$ cat src/rtl/sh_mem_port_pkg.sv
// Shared definitions for the shared-memory core port: bus widths, enable
// encodings, port FSM states and the buffered request record.
package sh_mem_port_pkg;

  // Address layout is {bank id, word address}; the port treats it as opaque.
  localparam int ADDR_SIZE = 8;
  localparam int REG_SIZE  = 8;

  localparam logic [1:0] MEM_EN_IDLE  = 2'b00;
  localparam logic [1:0] MEM_EN_READ  = 2'b01;
  localparam logic [1:0] MEM_EN_WRITE = 2'b10;

  typedef enum logic [1:0] {
    ST_IDLE = 2'd0,
    ST_REQ  = 2'd1,
    ST_RESP = 2'd2
  } port_state_t;

  typedef struct packed {
    logic                 we;
    logic [ADDR_SIZE-1:0] addr;
    logic [REG_SIZE-1:0]  wr_data;
  } port_req_t;

  localparam int REQ_W = $bits(port_req_t);

  // Bus enable code for a buffered request.
  function automatic logic [1:0] mem_enable_for(input logic we);
    return we ? MEM_EN_WRITE : MEM_EN_READ;
  endfunction

endpackage

$ cat src/rtl/sh_mem_port_fifo.sv
// Synchronous request buffer: power-of-two depth, head entry visible
// combinationally, simultaneous push and pop keep the occupancy unchanged.
module sh_mem_port_fifo #(
  parameter int FIFO_DEPTH = 2,
  parameter int WIDTH      = 8
) (
  input  logic             clk,
  input  logic             reset,
  input  logic             push,
  input  logic [WIDTH-1:0] push_data,
  input  logic             pop,
  output logic             full,
  output logic             empty,
  output logic [WIDTH-1:0] head
);

  localparam int PTR_W = (FIFO_DEPTH > 1) ? $clog2(FIFO_DEPTH) : 1;
  localparam int CNT_W = $clog2(FIFO_DEPTH + 1);

  logic [WIDTH-1:0] storage [FIFO_DEPTH];
  logic [PTR_W-1:0] wr_ptr;
  logic [PTR_W-1:0] rd_ptr;
  logic [CNT_W-1:0] count;
  logic             do_push;
  logic             do_pop;

  assign full    = (count == CNT_W'(FIFO_DEPTH));
  assign empty   = (count == '0);
  assign do_push = push && !full;
  assign do_pop  = pop && !empty;
  assign head    = storage[rd_ptr];

  // Pointers and occupancy; pointers wrap naturally because the depth is a power of two.
  always_ff @(posedge clk) begin
    if (reset) begin
      wr_ptr <= '0;
      rd_ptr <= '0;
      count  <= '0;
    end else begin
      if (do_push) wr_ptr <= wr_ptr + PTR_W'(1);
      if (do_pop)  rd_ptr <= rd_ptr + PTR_W'(1);
      case ({do_push, do_pop})
        2'b10:   count <= count + CNT_W'(1);
        2'b01:   count <= count - CNT_W'(1);
        default: count <= count;
      endcase
    end
  end

  // Entry storage carries data only, so it is written without reset.
  always_ff @(posedge clk) begin
    if (do_push) storage[wr_ptr] <= push_data;
  end

endmodule

$ cat src/rtl/sh_mem_port.sv
// One core's port onto the shared-memory buses: buffers core requests,
// presents the oldest one on this core's bus slice until the memory grants
// it, then returns a one-cycle response in request order.
module sh_mem_port
  import sh_mem_port_pkg::*;
#(
  parameter int CORE_ID    = 0,
  parameter int FIFO_DEPTH = 2
) (
  input  logic                 clk,
  input  logic                 reset,
  input  logic                 core_req_valid,
  input  logic                 core_req_we,
  input  logic [ADDR_SIZE-1:0] core_addr,
  input  logic [REG_SIZE-1:0]  core_wr_data,
  output logic                 core_req_ready,
  output logic                 core_resp_valid,
  output logic [REG_SIZE-1:0]  core_rd_data,
  output logic [1:0]           mem_enable,
  output logic [ADDR_SIZE-1:0] mem_addr,
  output logic [REG_SIZE-1:0]  mem_wr_data,
  input  logic                 mem_ready,
  input  logic [REG_SIZE-1:0]  mem_rd_data
);

  // Reject configurations the pointer arithmetic cannot support.
  if (FIFO_DEPTH < 2 || (FIFO_DEPTH & (FIFO_DEPTH - 1)) != 0 || CORE_ID < 0) begin : g_bad_param
    $error("sh_mem_port: FIFO_DEPTH must be a power of two >= 2 and CORE_ID >= 0");
  end

  port_state_t         state_q;
  port_state_t         state_d;
  port_req_t           push_req;
  port_req_t           head_req;
  logic [REQ_W-1:0]    head_bits;
  logic                fifo_full;
  logic                fifo_empty;
  logic                push;
  logic                pop;
  logic [REG_SIZE-1:0] rd_data_p1;

  assign push_req = '{we: core_req_we, addr: core_addr, wr_data: core_wr_data};
  assign head_req = port_req_t'(head_bits);

  // Readiness comes from occupancy alone, never from core_req_valid.
  assign core_req_ready = !fifo_full;
  assign push           = core_req_valid && core_req_ready;

  sh_mem_port_fifo #(
    .FIFO_DEPTH (FIFO_DEPTH),
    .WIDTH      (REQ_W)
  ) u_fifo (
    .clk       (clk),
    .reset     (reset),
    .push      (push),
    .push_data (push_req),
    .pop       (pop),
    .full      (fifo_full),
    .empty     (fifo_empty),
    .head      (head_bits)
  );

  // FSM state register; reset drops any outstanding request.
  always_ff @(posedge clk) begin
    if (reset) state_q <= ST_IDLE;
    else       state_q <= state_d;
  end

  // Next state and head pop; mem_ready only matters while a request is on the bus.
  always_comb begin
    state_d = state_q;
    pop     = 1'b0;
    case (state_q)
      ST_IDLE: if (!fifo_empty) state_d = ST_REQ;
      ST_REQ: begin
        if (mem_ready) begin
          pop     = 1'b1;
          state_d = ST_RESP;
        end
      end
      ST_RESP: state_d = ST_IDLE;
      default: state_d = ST_IDLE;
    endcase
  end

  // Capture the granted read word; a granted write responds with zero.
  always_ff @(posedge clk) begin
    if (reset) begin
      rd_data_p1 <= '0;
    end else if (state_q == ST_REQ && mem_ready) begin
      rd_data_p1 <= head_req.we ? '0 : mem_rd_data;
    end
  end

  // Bus slice is driven purely from registered state and the FIFO head, so
  // it stays constant for the whole grant wait and is idle outside REQ.
  always_comb begin
    mem_enable      = MEM_EN_IDLE;
    mem_addr        = '0;
    mem_wr_data     = '0;
    core_resp_valid = 1'b0;
    core_rd_data    = '0;
    if (state_q == ST_REQ) begin
      mem_enable  = mem_enable_for(head_req.we);
      mem_addr    = head_req.addr;
      mem_wr_data = head_req.wr_data;
    end
    if (state_q == ST_RESP) begin
      core_resp_valid = 1'b1;
      core_rd_data    = rd_data_p1;
    end
  end

endmodule

$ cat config.mk
export PLATFORM = ihp-sg13g2
export DESIGN_NAME = sh_mem_port
export DESIGN_NICKNAME = d
export VERILOG_FILES = /design/src/rtl/sh_mem_port_pkg.sv /design/src/rtl/sh_mem_port_fifo.sv /design/src/rtl/sh_mem_port.sv
export SDC_FILE = /design/constraint.sdc
export NUM_CORES = 1
export LEC_CHECK = 0
export BUFFER_PORTS_ARGS = -buffer_cell sg13g2_buf_2
export CAP_MARGIN = 20
export CELL_PAD_IN_SITES_DETAIL_PLACEMENT = 0
export CELL_PAD_IN_SITES_GLOBAL_PLACEMENT = 1
export CORE_ASPECT_RATIO = 1.75
export CORE_UTILIZATION = 40
export CTS_CLUSTER_SIZE = 6
export DETAILED_ROUTE_END_ITERATION = 12
export HOLD_SLACK_MARGIN = 0.15
export PLACE_DENSITY_LB_ADDON = 0.1
export SLEW_MARGIN = 20
export SYNTH_ARGS = -nofsm -noshare
export SYNTH_HDL_FRONTEND = slang
export SYNTH_HIERARCHICAL = 1
export SYNTH_SLANG_ARGS = --single-unit
$ cat constraint.sdc
create_clock -name clk -period 2.7 [get_ports clk]
set_input_delay 0 -clock clk [delete_from_list [all_inputs] [get_ports clk]]
set_output_delay 0 -clock clk [all_outputs]
set_load 0.03 [all_outputs]
**Word-level counts from Yosys, hierarchy flattened**

Memory sizes are Yosys's and may differ from the RTL's. A register that Yosys moved wholly into a read port is not among the register bits.
Cells that the tools add are included.

- Add/sub/neg operators: 4
- Eq/ne operators: 7
- Mux-type cells: 17
- Reduce and logical (&&, ||, !) cells: 10

Operators with widths:

| kind | count |
|---|---|
| two-way mux 8 bit | 4 |
| two-way mux 2 bit | 4 |
| one-hot mux 2 bit (2 select lines) | 2 |
| two-way mux 1 bit | 7 |
| equality test 2 bit, second input constant | 3 |
| equality test 2 x 1 -> 1 bit, second input constant | 2 |
| logical AND 1 bit | 4 |
| zero test 2 bit | 2 |
| inequality test 2 bit, second input constant | 2 |
| adder 1 bit, second input constant | 2 |
| adder 2 x 1 -> 2 bit, second input constant | 1 |
| zero test 1 bit | 2 |
| AND reduction 2 bit | 1 |
| nonzero test 2 bit | 1 |
| subtractor 2 x 1 -> 2 bit, second input constant | 1 |

- Bits in registers: 14
- Bits in writable memories: 34
- Input port bits: 29
- Output and inout port bits: 28
- Logic and storage cells: 44
- Memories: 1

Memory list:

| name | words | width | rd ports | clocked after Yosys merged registers in | wr ports | RTL line | RTL |
|---|---|---|---|---|---|---|---|
| u_fifo.storage | 2 | 17 | 1 | 1 | 1 | sh_mem_port_fifo.sv:20 | `logic [WIDTH-1:0] storage [FIFO_DEPTH];` |

**Longest topological paths before layout**

Gate-level depths: netlist of run 1.

- Depth in word-level cells: 6
- Gate-level depth with buffers: 7
- Depth with buffers taken out: 6

**Hierarchy**

Netlist of run 1, hierarchy kept.

Modules (own cells, without submodules):

| module | times used | cells each | area an instance (µm²) | sequential area each (µm²) |
|---|---|---|---|---|
| sh_mem_port_fifo | 1 | 120 | 3158.9 | 1910.6 |
| sh_mem_port | 1 | 76 | 1101.3 | 489.9 |

**Worst setup path before layout of run 1**

No wires, ideal clock.

- Kind: register -> register
- Start point: register u_fifo.count[0]
- End point: memory u_fifo/storage[0][10] (netlist name)
- Library setup time: 0.122 ns
- Arrival: 1.238 ns
- Required time: 2.578 ns
- Slack: 1.341 ns
- Stages on the path, launching flop included: 8
- Path buffers: 1
- Period minus slack after synthesis: 1.359 ns
- Cell sequence: dfrbpq_1 nand2b_2 inv_4 nor2b_1 inv_1 nor3_2 buf_8 mux2_1

- Longest elaborated chain between the ends: 6

Ends and longest elaborated chain:

| item | RTL line | RTL |
|---|---|---|
| from (decl) | sh_mem_port_fifo.sv:23 | `logic [CNT_W-1:0] count;` |
| from (signal assigned) | sh_mem_port_fifo.sv:43 | `2'b10: count <= count + CNT_W'(1);` |
| from (signal assigned) | sh_mem_port_fifo.sv:44 | `2'b01: count <= count - CNT_W'(1);` |
| from (signal assigned) | sh_mem_port_fifo.sv:45 | `default: count <= count;` |
| equality test 2 bit | sh_mem_port_fifo.sv:27 | `assign full = (count == CNT_W'(FIFO_DEPTH));` |
| named net fifo_full | sh_mem_port.sv:36 | `logic fifo_full;` |
| zero test 1 bit | sh_mem_port.sv:46 | `assign core_req_ready = !fifo_full;` |
| logical AND 1 bit | sh_mem_port.sv:47 | `assign push = core_req_valid && core_req_ready;` |
| named net push | sh_mem_port.sv:38 | `logic push;` |
| logical AND 1 bit | sh_mem_port_fifo.sv:29 | `assign do_push = push && !full;` |
| two-way mux 1 bit | sh_mem_port_fifo.sv:52 | `if (do_push) storage[wr_ptr] <= push_data;` |
| two-way mux 1 bit (not written as such) | sh_mem_port_fifo.sv:52 |  |
| to (decl) | sh_mem_port_fifo.sv:20 |  |

The timed path passes the listed nets, and every way through them passes these cells.

**Worst setup path in the final report of run 1**

- Start point: register u_fifo.count[0]
- End point: memory u_fifo/storage[0][5] (netlist name)

The elaborated chain is that of the path after synthesis.

==> results of run 1 <==
-- kinds of logic after synthesis --
group                  count (synthesis)  synth area share [%]
AO/OA/AOI/OAI                         15                 3.279
XOR/XNOR                               1                0.3407
buffers and inverters                 15                 3.407
flip-flops                            49                 56.35
multiplexers                          53                 22.87
other                                  2                0.3407
AND/OR/NAND/NOR                       61                 13.42
-- cell usage in the layout, fill, tap and decap left out --
cell / synthesis / layout
inv_1: 4 / 11
nand3_1: 2 / 2
a21o_1: 1 / 1
o21ai_1: 2 / 2
nand4_1: 8 / 8
nor3_2: 1 / 1
mux2_1: 46 / 46
nand2_1: 8 / 8
buf_2: 4 / 56
buf_4: 0 / 9
dfrbpq_1: 49 / 49
nor3_1: 1 / 1
nand2b_2: 1 / 1
mux2_2: 7 / 7
a21oi_1: 12 / 12
xor2_1: 1 / 1
and2_1: 27 / 27
tiehi: 2 / 49
dlygate4sd3_1: 0 / 28
buf_1: 4 / 14
nand2b_1: 2 / 2
nor2b_2: 1 / 1
nor2_1: 5 / 5
nand3b_1: 3 / 3
inv_4: 1 / 1
nor2b_1: 2 / 2
-- worst paths after layout --
check	depth (start not counted)	to	startpoint	slack, ns
worst min register to register	2	rd_data_p1[5]	rd_data_p1[5]	0.30
worst max register to register	7	u_fifo/storage[0][5]	u_fifo/count[0]	1.17
worst min-delay path	2	rd_data_p1[5]	rd_data_p1[5]	0.30
worst max-delay path	7	u_fifo/storage[0][5]	u_fifo/count[0]	1.17
-- layer usage --
layer / vias to the layer above / track usage [%] / wire length, µm
Metal4: 0 / 0.1961 / 61
Metal3: 4 / 8.649 / 3055
Metal5: - / 0 / 0
Metal1: 967 / - / -
Metal2: 695 / 16.72 / 4715
-- repair_timing --
action | 4_1_cts | 5_1_grt
hold buffers | 28 | 0
gates resized for setup | 0 | 0
setup buffers | 0 | 0
endpoints found under the hold margin | 49 | 0
-- power by group through the flow --
stage / logic, mW / clock network, mW / registers, mW
after floorplan: 0.248 / 0 / 1.26
after global placement: 0.307 / 0 / 1.27
after detailed placement: 0.312 / 0 / 1.28
after CTS: 0.339 / 0.307 / 1.26
after global routing: 0.367 / 0.336 / 1.28
final: 0.333 / 0.292 / 1.26
-- stage by stage --
step                hold WS (ns)  instances
floorplan                0.05272        243
global placement          0.1891        303
detailed placement        0.1887        303
CTS                       0.2890        347
global route              0.2875        347
finish                    0.3005        347
-- worst reg2reg max path: cells and delay by family, from the launching register on --
family,cells,stage delay [ns]
buffers and inverters,3,0.40
flip-flops,1,0.25
multiplexers,1,0.23
AND/OR/NAND/NOR,3,0.54
-- sequential cells by signal (all words and copies together), names as in the netlist, named ones only --
register        count
u_fifo/wr_ptr       1
u_fifo/rd_ptr       1
state_q             2
u_fifo/count        2
u_fifo/storage     34
rd_data_p1          8
-- layout make-up --
| cell class | count | share of cell area (%) |
|---|---|---|
| inverter | 5 | 0.5705 |
| timing repair buffer | 98 | 18.64 |
| clock buffer | 9 | 2.282 |
| multi-input combinational | 130 | 29.70 |
| sequential | 49 | 41.93 |
| tie | 49 | 6.212 |
| clock inverter | 7 | 0.6656 |
-- synthesized netlist by cell type, types with 3 or more instances --
| cell type | n | share of area (%) |
|---|---|---|
| a21oi_1 | 12 | 2.6 |
| and2_1 | 27 | 5.7 |
| buf_1 | 4 | 0.68 |
| buf_2 | 4 | 0.85 |
| dfrbpq_1 | 49 | 56 |
| inv_1 | 4 | 0.51 |
| mux2_1 | 46 | 20 |
| mux2_2 | 7 | 3.3 |
| nand2_1 | 8 | 1.4 |
| nand3b_1 | 3 | 0.89 |
| nand4_1 | 8 | 2.0 |
| nor2_1 | 5 | 0.85 |
==> impl_metrics.env, run 1 <==
export IMPL_fin_util_pct=55.99
export IMPL_crit_fanout=8
export IMPL_path_clk_slew_ns=0.05
export IMPL_p_sw_share_pct=18.53
export IMPL_drv_fanout=0
export IMPL_rows=35
export IMPL_crit_buf_inv=3
export IMPL_cts_path_max_buffers=2
export IMPL_drtAntennaViolNets=0
export IMPL_hold_viol=0
export IMPL_hpwlAfterDp_mm=5.876
export IMPL_grt_util_all_layers_pct=6.154
export IMPL_avgRoutedWirePerCell_um=22.57
export IMPL_io_pins=57
export IMPL_max_slew_margin_pct=89.53
export IMPL_die_y_um=171.5
export IMPL_p_per_area_nw_per_um2=329.7
export IMPL_finalSetupViolCount=0
export IMPL_seq_area_um2=2400
export IMPL_areaGrowthSynthToFinish_pct=34.37
export IMPL_rsz0062_at_grt="false"
export IMPL_dieArea_um2=19380
export IMPL_vdd_ir_drop_max_mv=2.302
export IMPL_cp_slowest_stage_delay_ns=0.25
export IMPL_coreArea_um2=10220
export IMPL_synth_area_um2=4260
export IMPL_pre_cts_slack_ns=1.164
export IMPL_crit_slowest_cell="dfrbpq_1"
export IMPL_multi_input_area_um2=1700
export IMPL_cts_buffers=9
export IMPL_start_kind="flop"
export IMPL_critical_path_class="reg -> reg"
export IMPL_finalPower_mw=1.887
export IMPL_syn_area_per_cell_um2=21.74
export IMPL_p_switching_mw=0.3498
export IMPL_grt_ovfl_total=0
export IMPL_via_count=1666
export IMPL_final_area_um2=5724
export IMPL_antenna_cells=0
export IMPL_drc=0
export IMPL_clock_root_buffer="buf_4"
export IMPL_p_leak_nw=312.3
export IMPL_clkPwrFrac_pct=15.5
export IMPL_placed_cell_area_um2=5098
export IMPL_grt_max_degree=9
export IMPL_antenna_found_initial=0
export IMPL_hold_path_class="reg -> reg"
export IMPL_seqPwrFrac_pct=66.9
export IMPL_finalSetupTns_ns=0
export IMPL_cts_tree="done"
export IMPL_status="complete, no violations"
export IMPL_synth_cell_types=25
export IMPL_period_minus_slack_ns=1.533
export IMPL_clock_sinks=49
export IMPL_synth_seq_area_share_pct=56.35
export IMPL_fmax_mhz=652.2
export IMPL_finalCritPeriodShare_pct=56.79
export IMPL_tightest_slew_ns=0.2626
export IMPL_die_x_um=113.0
export IMPL_initial_core_util_pct=41.67
export IMPL_p_comb_share_pct=17.6
export IMPL_yosys_register_bits=49
export IMPL_clk_latency_ns=0.23
export IMPL_internal_power_mw=1.537
export IMPL_drt_iter0_markers=78
export IMPL_fin_worst_skew_ns=0.004534
export IMPL_routed_wl_mm=7.833
export IMPL_setup_ws_ns=1.167
export IMPL_gp_congestion=0.4828
export IMPL_postSynthCellCount=196
export IMPL_grt_pass1_vias=1918
export IMPL_nFillCells=571
export IMPL_worstPathRequired_ns=2.82
export IMPL_first_pass_iters=4
export IMPL_critPathTopFamily="simple AND/OR/NAND/NOR gates"
export IMPL_end_kind="flop"
export IMPL_cap_violations=0
export IMPL_drive_gt1_share_pct=21.90
export IMPL_h_tree_depth=3
export IMPL_grt_pass1_wl_mm=12.70
export IMPL_synth_flop_cell="dfrbpq_1"
export IMPL_yosys_warnings=4
export IMPL_final_max_slew_viol_count=0
export IMPL_cp_arrival_ns=1.65
export IMPL_final_nets=371
export IMPL_vias_per_cell=4.801
export IMPL_portBuffers=56
export IMPL_crit_chain="nand2b_2, inv_4, nor2b_1, inv_1, nor3_2, buf_1, mux2_2"
export IMPL_nWellTaps=0
Power figures use the tool's default switching activity.
==> run 2, diff against run 1 <==
Clock period 2.7 ns to 1.4 ns, I/O delays scaled along.
==> run 2 against run 1 <==
Critical path depth down 1. Sequential power grew 94%. Highest routed layer unchanged. Clock power increased by 91%. Design area up 0.38%. Non-clock buffer count up 4.
==> impl_metrics.env, run 2 (same netlist as run 1, synthesis figures left out) <==
export IMPL_status="complete, no violations"
export IMPL_final_common_cell="buf_2"
export IMPL_clock_root_buffer="buf_4"
export IMPL_cp_slowest_stage_delay_ns=0.25
export IMPL_p_per_area_nw_per_um2=633.0
export IMPL_end_kind="flop"
export IMPL_drv_fanout=0
export IMPL_cp_arrival_ns=1.37
export IMPL_p_leak_nw=314.9
export IMPL_nWellTaps=0
export IMPL_use_metal4_pct=0
export IMPL_fin_worst_skew_ns=0.004053
export IMPL_die_x_um=113.0
export IMPL_cts_buffers=9
export IMPL_multi_input_area_um2=1700
export IMPL_grt_util_all_layers_pct=5.795
export IMPL_dieArea_um2=19380
export IMPL_max_slew_margin_pct=89.53
export IMPL_finalSetupViolCount=0
export IMPL_via_count=1704
export IMPL_drc=0
export IMPL_p_sw_share_pct=18.45
export IMPL_seq_area_um2=2400
export IMPL_largest_reg_flops=34
export IMPL_first_pass_iters=4
export IMPL_p_comb_share_pct=17.7
export IMPL_wl_metal3_mm=2.992
export IMPL_seqPwrFrac_pct=67.0
export IMPL_vdd_ir_drop_max_mv=6.638
export IMPL_cts_path_max_buffers=2
export IMPL_regMostFlops="u_fifo/storage"
export IMPL_grt_pass1_wl_mm=12.22
export IMPL_fin_util_pct=56.20
export IMPL_hold_path_class="in -> reg"
export IMPL_h_tree_depth=3
export IMPL_crit_slowest_cell="dfrbpq_1"
export IMPL_initial_core_util_pct=41.67
export IMPL_grt_pass1_vias=1858
export IMPL_coreArea_um2=10220
export IMPL_crit_chain="nand2b_2, inv_4, nor2b_1, nand3_1, buf_1, mux2_1"
export IMPL_nFillCells=567
export IMPL_use_metal2_pct=15.74
export IMPL_critical_path_class="reg -> reg"
export IMPL_drtAntennaViolNets=0
export IMPL_start_kind="flop"
export IMPL_wl_metal2_mm=4.599
export IMPL_vias_per_cell=4.855
export IMPL_rows=35
export IMPL_portBuffers=56
export IMPL_path_clk_slew_ns=0.05
export IMPL_clkPwrFrac_pct=15.3
export IMPL_internal_power_mw=2.966
export IMPL_drive_gt1_share_pct=21.94
export IMPL_period_minus_slack_ns=1.255
export IMPL_hold_viol=0
export IMPL_antenna_cells=0
export IMPL_io_pins=57
export IMPL_grt_ovfl_total=0
export IMPL_post_cts_setup_buffers=0
export IMPL_drt_iter0_markers=65
export IMPL_grt_busiest_layer="Metal2"
export IMPL_reg_largest_list="u_fifo/storage (34), rd_data_p1 (8)"
export IMPL_finalSetupTns_ns=0
export IMPL_crit_fanout=8
export IMPL_areaGrowthSynthToFinish_pct=34.88
export IMPL_final_nets=375
export IMPL_finalCritPeriodShare_pct=89.68
export IMPL_rsz0062_at_grt="false"
export IMPL_avgRoutedWirePerCell_um=21.67
export IMPL_gp_congestion=0.4884
export IMPL_cts_tree="done"
export IMPL_clock_sinks=49
export IMPL_final_max_slew_viol_count=0
export IMPL_metal3_usage_pct=8.289
export IMPL_final_cell_mix="buf_2, dfrbpq_1, tiehi"
export IMPL_fmax_mhz=796.5
export IMPL_clk_latency_ns=0.23
export IMPL_cap_violations=0
export IMPL_tightest_slew_ns=0.2626
export IMPL_dr_wl_metal4_um=16
export IMPL_die_y_um=171.5
export IMPL_hpwlAfterDp_mm=6.020
export IMPL_grt_max_degree=9
export IMPL_p_switching_mw=0.6710
export IMPL_routed_wl_mm=7.607
export IMPL_antenna_found_initial=0
export IMPL_worstPathRequired_ns=1.51
run 2: metal layers:
| layer | vias up | part of all wire (%) |
|---|---|---|
| Metal5 | - | 0 |
| Metal4 | 0 | 0.21 |
| Metal3 | 4 | 39 |
| Metal2 | 728 | 60 |
| Metal1 | 972 | - |
run 2: per-stage QoR:
stage	hold slack [ns]	setup WS, ns	area (µm²)	instances	power (mW)
floorplan	0.05272	0.04084	4601	243	2.900
global placement	0.1462	0.1669	5135	308	3.061
detailed placement	0.1464	0.1317	5135	308	3.071
CTS	0.1857	0.1108	5744	351	3.680
global route	0.1883	0.007467	5746	351	3.813
finish	0.1844	0.1445	5746	351	3.637
run 2: cell type report:
class	count	area share, %
Multi-Input combinational cell	130	29.59
Timing Repair Buffer	102	18.95
Inverter	5	0.5684
Clock buffer	9	2.273
Clock inverter	7	0.6631
Sequential cell	49	41.77
Tie cell	49	6.189
run 2: path summary, 6_finish.rpt:
path | slack, ns | depth (start not counted) | to | startpoint
setup / recovery | 0.14 | 6 | u_fifo/storage[1][11] | u_fifo/count[0]
hold / removal | 0.18 | 4 | u_fifo/storage[1][5] | core_req_valid
setup reg to reg | 0.14 | 6 | u_fifo/storage[1][11] | u_fifo/count[0]
hold reg to reg | 0.30 | 2 | rd_data_p1[3] | rd_data_p1[3]
run 2: worst max-delay path: cells and delay by family (launching register included):
family | cells | cell delay, ns
simple gates | 3 | 0.42
flops | 1 | 0.25
mux | 1 | 0.18
buf+inv | 2 | 0.29
run 2: power by group through the flow:
stage               registers [mW]  clock network [mW]  logic (mW)
floorplan                     2.42                   0       0.478
global placement              2.46                   0       0.597
detailed placement            2.47                   0       0.602
CTS                           2.44               0.586       0.650
global route                  2.47               0.641       0.703
finish                        2.44               0.558       0.642
run 2: what timing repair did:
item                                    CTS  global route
resized for setup                         0             1
endpoints found under the hold margin    49             0
hold buffers                             27             0
endpoints found under the setup margin    0             8
==> run 3, diff against run 2 <==
Settings changed: CORE_UTILIZATION 40 to 30.
==> run 3 against run 2 <==
Register-to-register slack worse by 0.03 ns. Die area up 24%. Cell count unchanged. Sequential share of layout area down 0.64 points. Sequential cell count unchanged. Power up 8.0%. Utilization down 14 points.
==> impl_metrics.env, run 3 (same netlist as run 1, synthesis figures left out) <==
export IMPL_status="complete, no violations"
export IMPL_clock_sinks=49
export IMPL_nWellTaps=0
export IMPL_via_count=1684
export IMPL_reg2reg_slack_ns=0.12
export IMPL_hold_viol=0
export IMPL_hp_start="core_req_valid"
export IMPL_largest_reg_flops=34
export IMPL_max_slew_margin_pct=89.17
export IMPL_first_pass_iters=4
export IMPL_fin_hold_ws_ns=0.2165
export IMPL_start_kind="flop"
export IMPL_areaGrowthSynthToFinish_pct=36.97
export IMPL_h_tree_depth=3
export IMPL_grt_pass1_wl_mm=12.37
export IMPL_drive_gt1_share_pct=21.65
export IMPL_setup_worst_path_end="rd_data_p1[0]"
export IMPL_r2r_cells=5
export IMPL_pre_cts_slack_ns=0.1288
export IMPL_final_max_slew_viol_count=0
export IMPL_crit_chain="mux2_1, inv_1, nand4_1, a21oi_1, dlygate4sd3_1"
export IMPL_final_cell_mix="buf_2, dfrbpq_1, tiehi"
export IMPL_fin_worst_skew_ns=0.0009812
export IMPL_placed_cell_area_um2=5127
export IMPL_worstPathRequired_ns=1.46
export IMPL_hold_path_class="in -> reg"
export IMPL_regMostFlops="u_fifo/storage"
export IMPL_cts_resized=0
export IMPL_cts_buffers=9
export IMPL_coreArea_um2=13910
export IMPL_antenna_cells=0
export IMPL_vias_per_cell=4.798
export IMPL_gp_congestion=0.4819
export IMPL_die_y_um=192.6
export IMPL_grt_util_all_layers_pct=4.848
export IMPL_rows=41
export IMPL_die_x_um=125.1
export IMPL_finalSetupTns_ns=0
export IMPL_final_nets=375
export IMPL_grt_max_degree=9
export IMPL_clock_root_buffer="buf_8"
export IMPL_drc=0
export IMPL_cap_violations=0
export IMPL_rsz0062_at_grt="false"
export IMPL_end_kind="flop"
export IMPL_setup_ws_ns=0.1189
export IMPL_r2r_end="rd_data_p1[0]"
export IMPL_drtAntennaViolNets=0
export IMPL_io_pins=57
export IMPL_initial_core_util_pct=30.62
export IMPL_crit_slowest_cell="dlygate4sd3_1"
export IMPL_hpwlAfterDp_mm=6.273
export IMPL_grt_ovfl_total=0
export IMPL_dieArea_um2=24100
export IMPL_cts_path_max_buffers=2
export IMPL_p_leak_nw=537.5
export IMPL_cp_slowest_stage_delay_ns=0.37
export IMPL_drv_fanout=0
export IMPL_finalPower_mw=3.928
export IMPL_critical_path_class="reg -> reg"
export IMPL_clk_latency_ns=0.17
export IMPL_drt_iter0_markers=48
export IMPL_portBuffers=56
export IMPL_vdd_ir_drop_max_mv=5.668
export IMPL_antenna_found_initial=0
export IMPL_avgRoutedWirePerCell_um=22.40
export IMPL_finalSetupViolCount=0
export IMPL_crit_fanout=5
export IMPL_routed_wl_mm=7.862
export IMPL_cts_tree="done"
export IMPL_fmax_mhz=780.6
export IMPL_final_area_um2=5835
export IMPL_path_clk_slew_ns=0.03
export IMPL_p_per_area_nw_per_um2=673.2
export IMPL_reg_largest_list="u_fifo/storage (34), rd_data_p1 (8)"
export IMPL_cp_arrival_ns=1.34
export IMPL_period_minus_slack_ns=1.281
export IMPL_grt_pass1_vias=1855
export IMPL_finalCritPeriodShare_pct=91.50
export IMPL_post_cts_setup_buffers=0
export IMPL_final_common_cell="buf_2"
export IMPL_tightest_slew_ns=0.2717
## run 3: changes by cell type in the layout (fill, tap and decap cells not counted), sizes merged
| cell | change |
|---|---|
| buf | -1 |
| dlygate4sd3 | +1 |
## run 3: worst max-delay path: cells and delay by family (launching register included)
family	cells	cell delay (ns)
compound gates	1	0.10
mux	1	0.21
buf+inv	2	0.46
simple gates	1	0.14
flops	1	0.26
## run 3: how the worst min path moves through the flow
stage,endpoint,slack (ns),depth (start not counted)
floorplan,u_fifo/count[0],0.05,1
global placement,rd_data_p1[6],0.19,3
detailed placement,rd_data_p1[6],0.20,3
CTS,u_fifo/storage[1][16],0.22,4
global route,u_fifo/storage[1][16],0.22,4
finish,u_fifo/storage[1][16],0.22,4
## run 3: layout make-up
class	instances	area (µm²)
Fill cell	864	8076
Sequential cell	49	2400
Multi-Input combinational cell	130	1700
Timing Repair Buffer	102	1096
Tie cell	49	355.6
Clock buffer	9	212.3
Clock inverter	7	38.10
Inverter	5	32.66
## run 3: per-stage QoR
step,utilization [%],cells
after floorplan,-,243
after global placement,36.86,307
after detailed placement,36.86,307
after CTS,41.95,351
after global routing,41.95,351
final,41.95,351
## run 3: power by group
group	switching, mW	total (mW)	internal, mW
logic	0.249	0.643	0.394
registers	0.115	2.45	2.33
clock network	0.351	0.839	0.488
## run 3: timing repair
action | 4_1_cts | 5_1_grt
hold buffers | 28 | 0
endpoints found under the setup margin | 0 | 0
hold endpoints to repair | 48 | 0
## run 3: routing by layer
metal   vias to the layer above  global-route usage (%)  routed length, µm  share of wire (%)
Metal1                      978                       -                  -                  -
Metal2                      696                   13.22               4545                 58
Metal3                       10                   6.989               3235                 41
Metal4                        0                       0                 81                1.0
Metal5                        -                       0                  0                  0
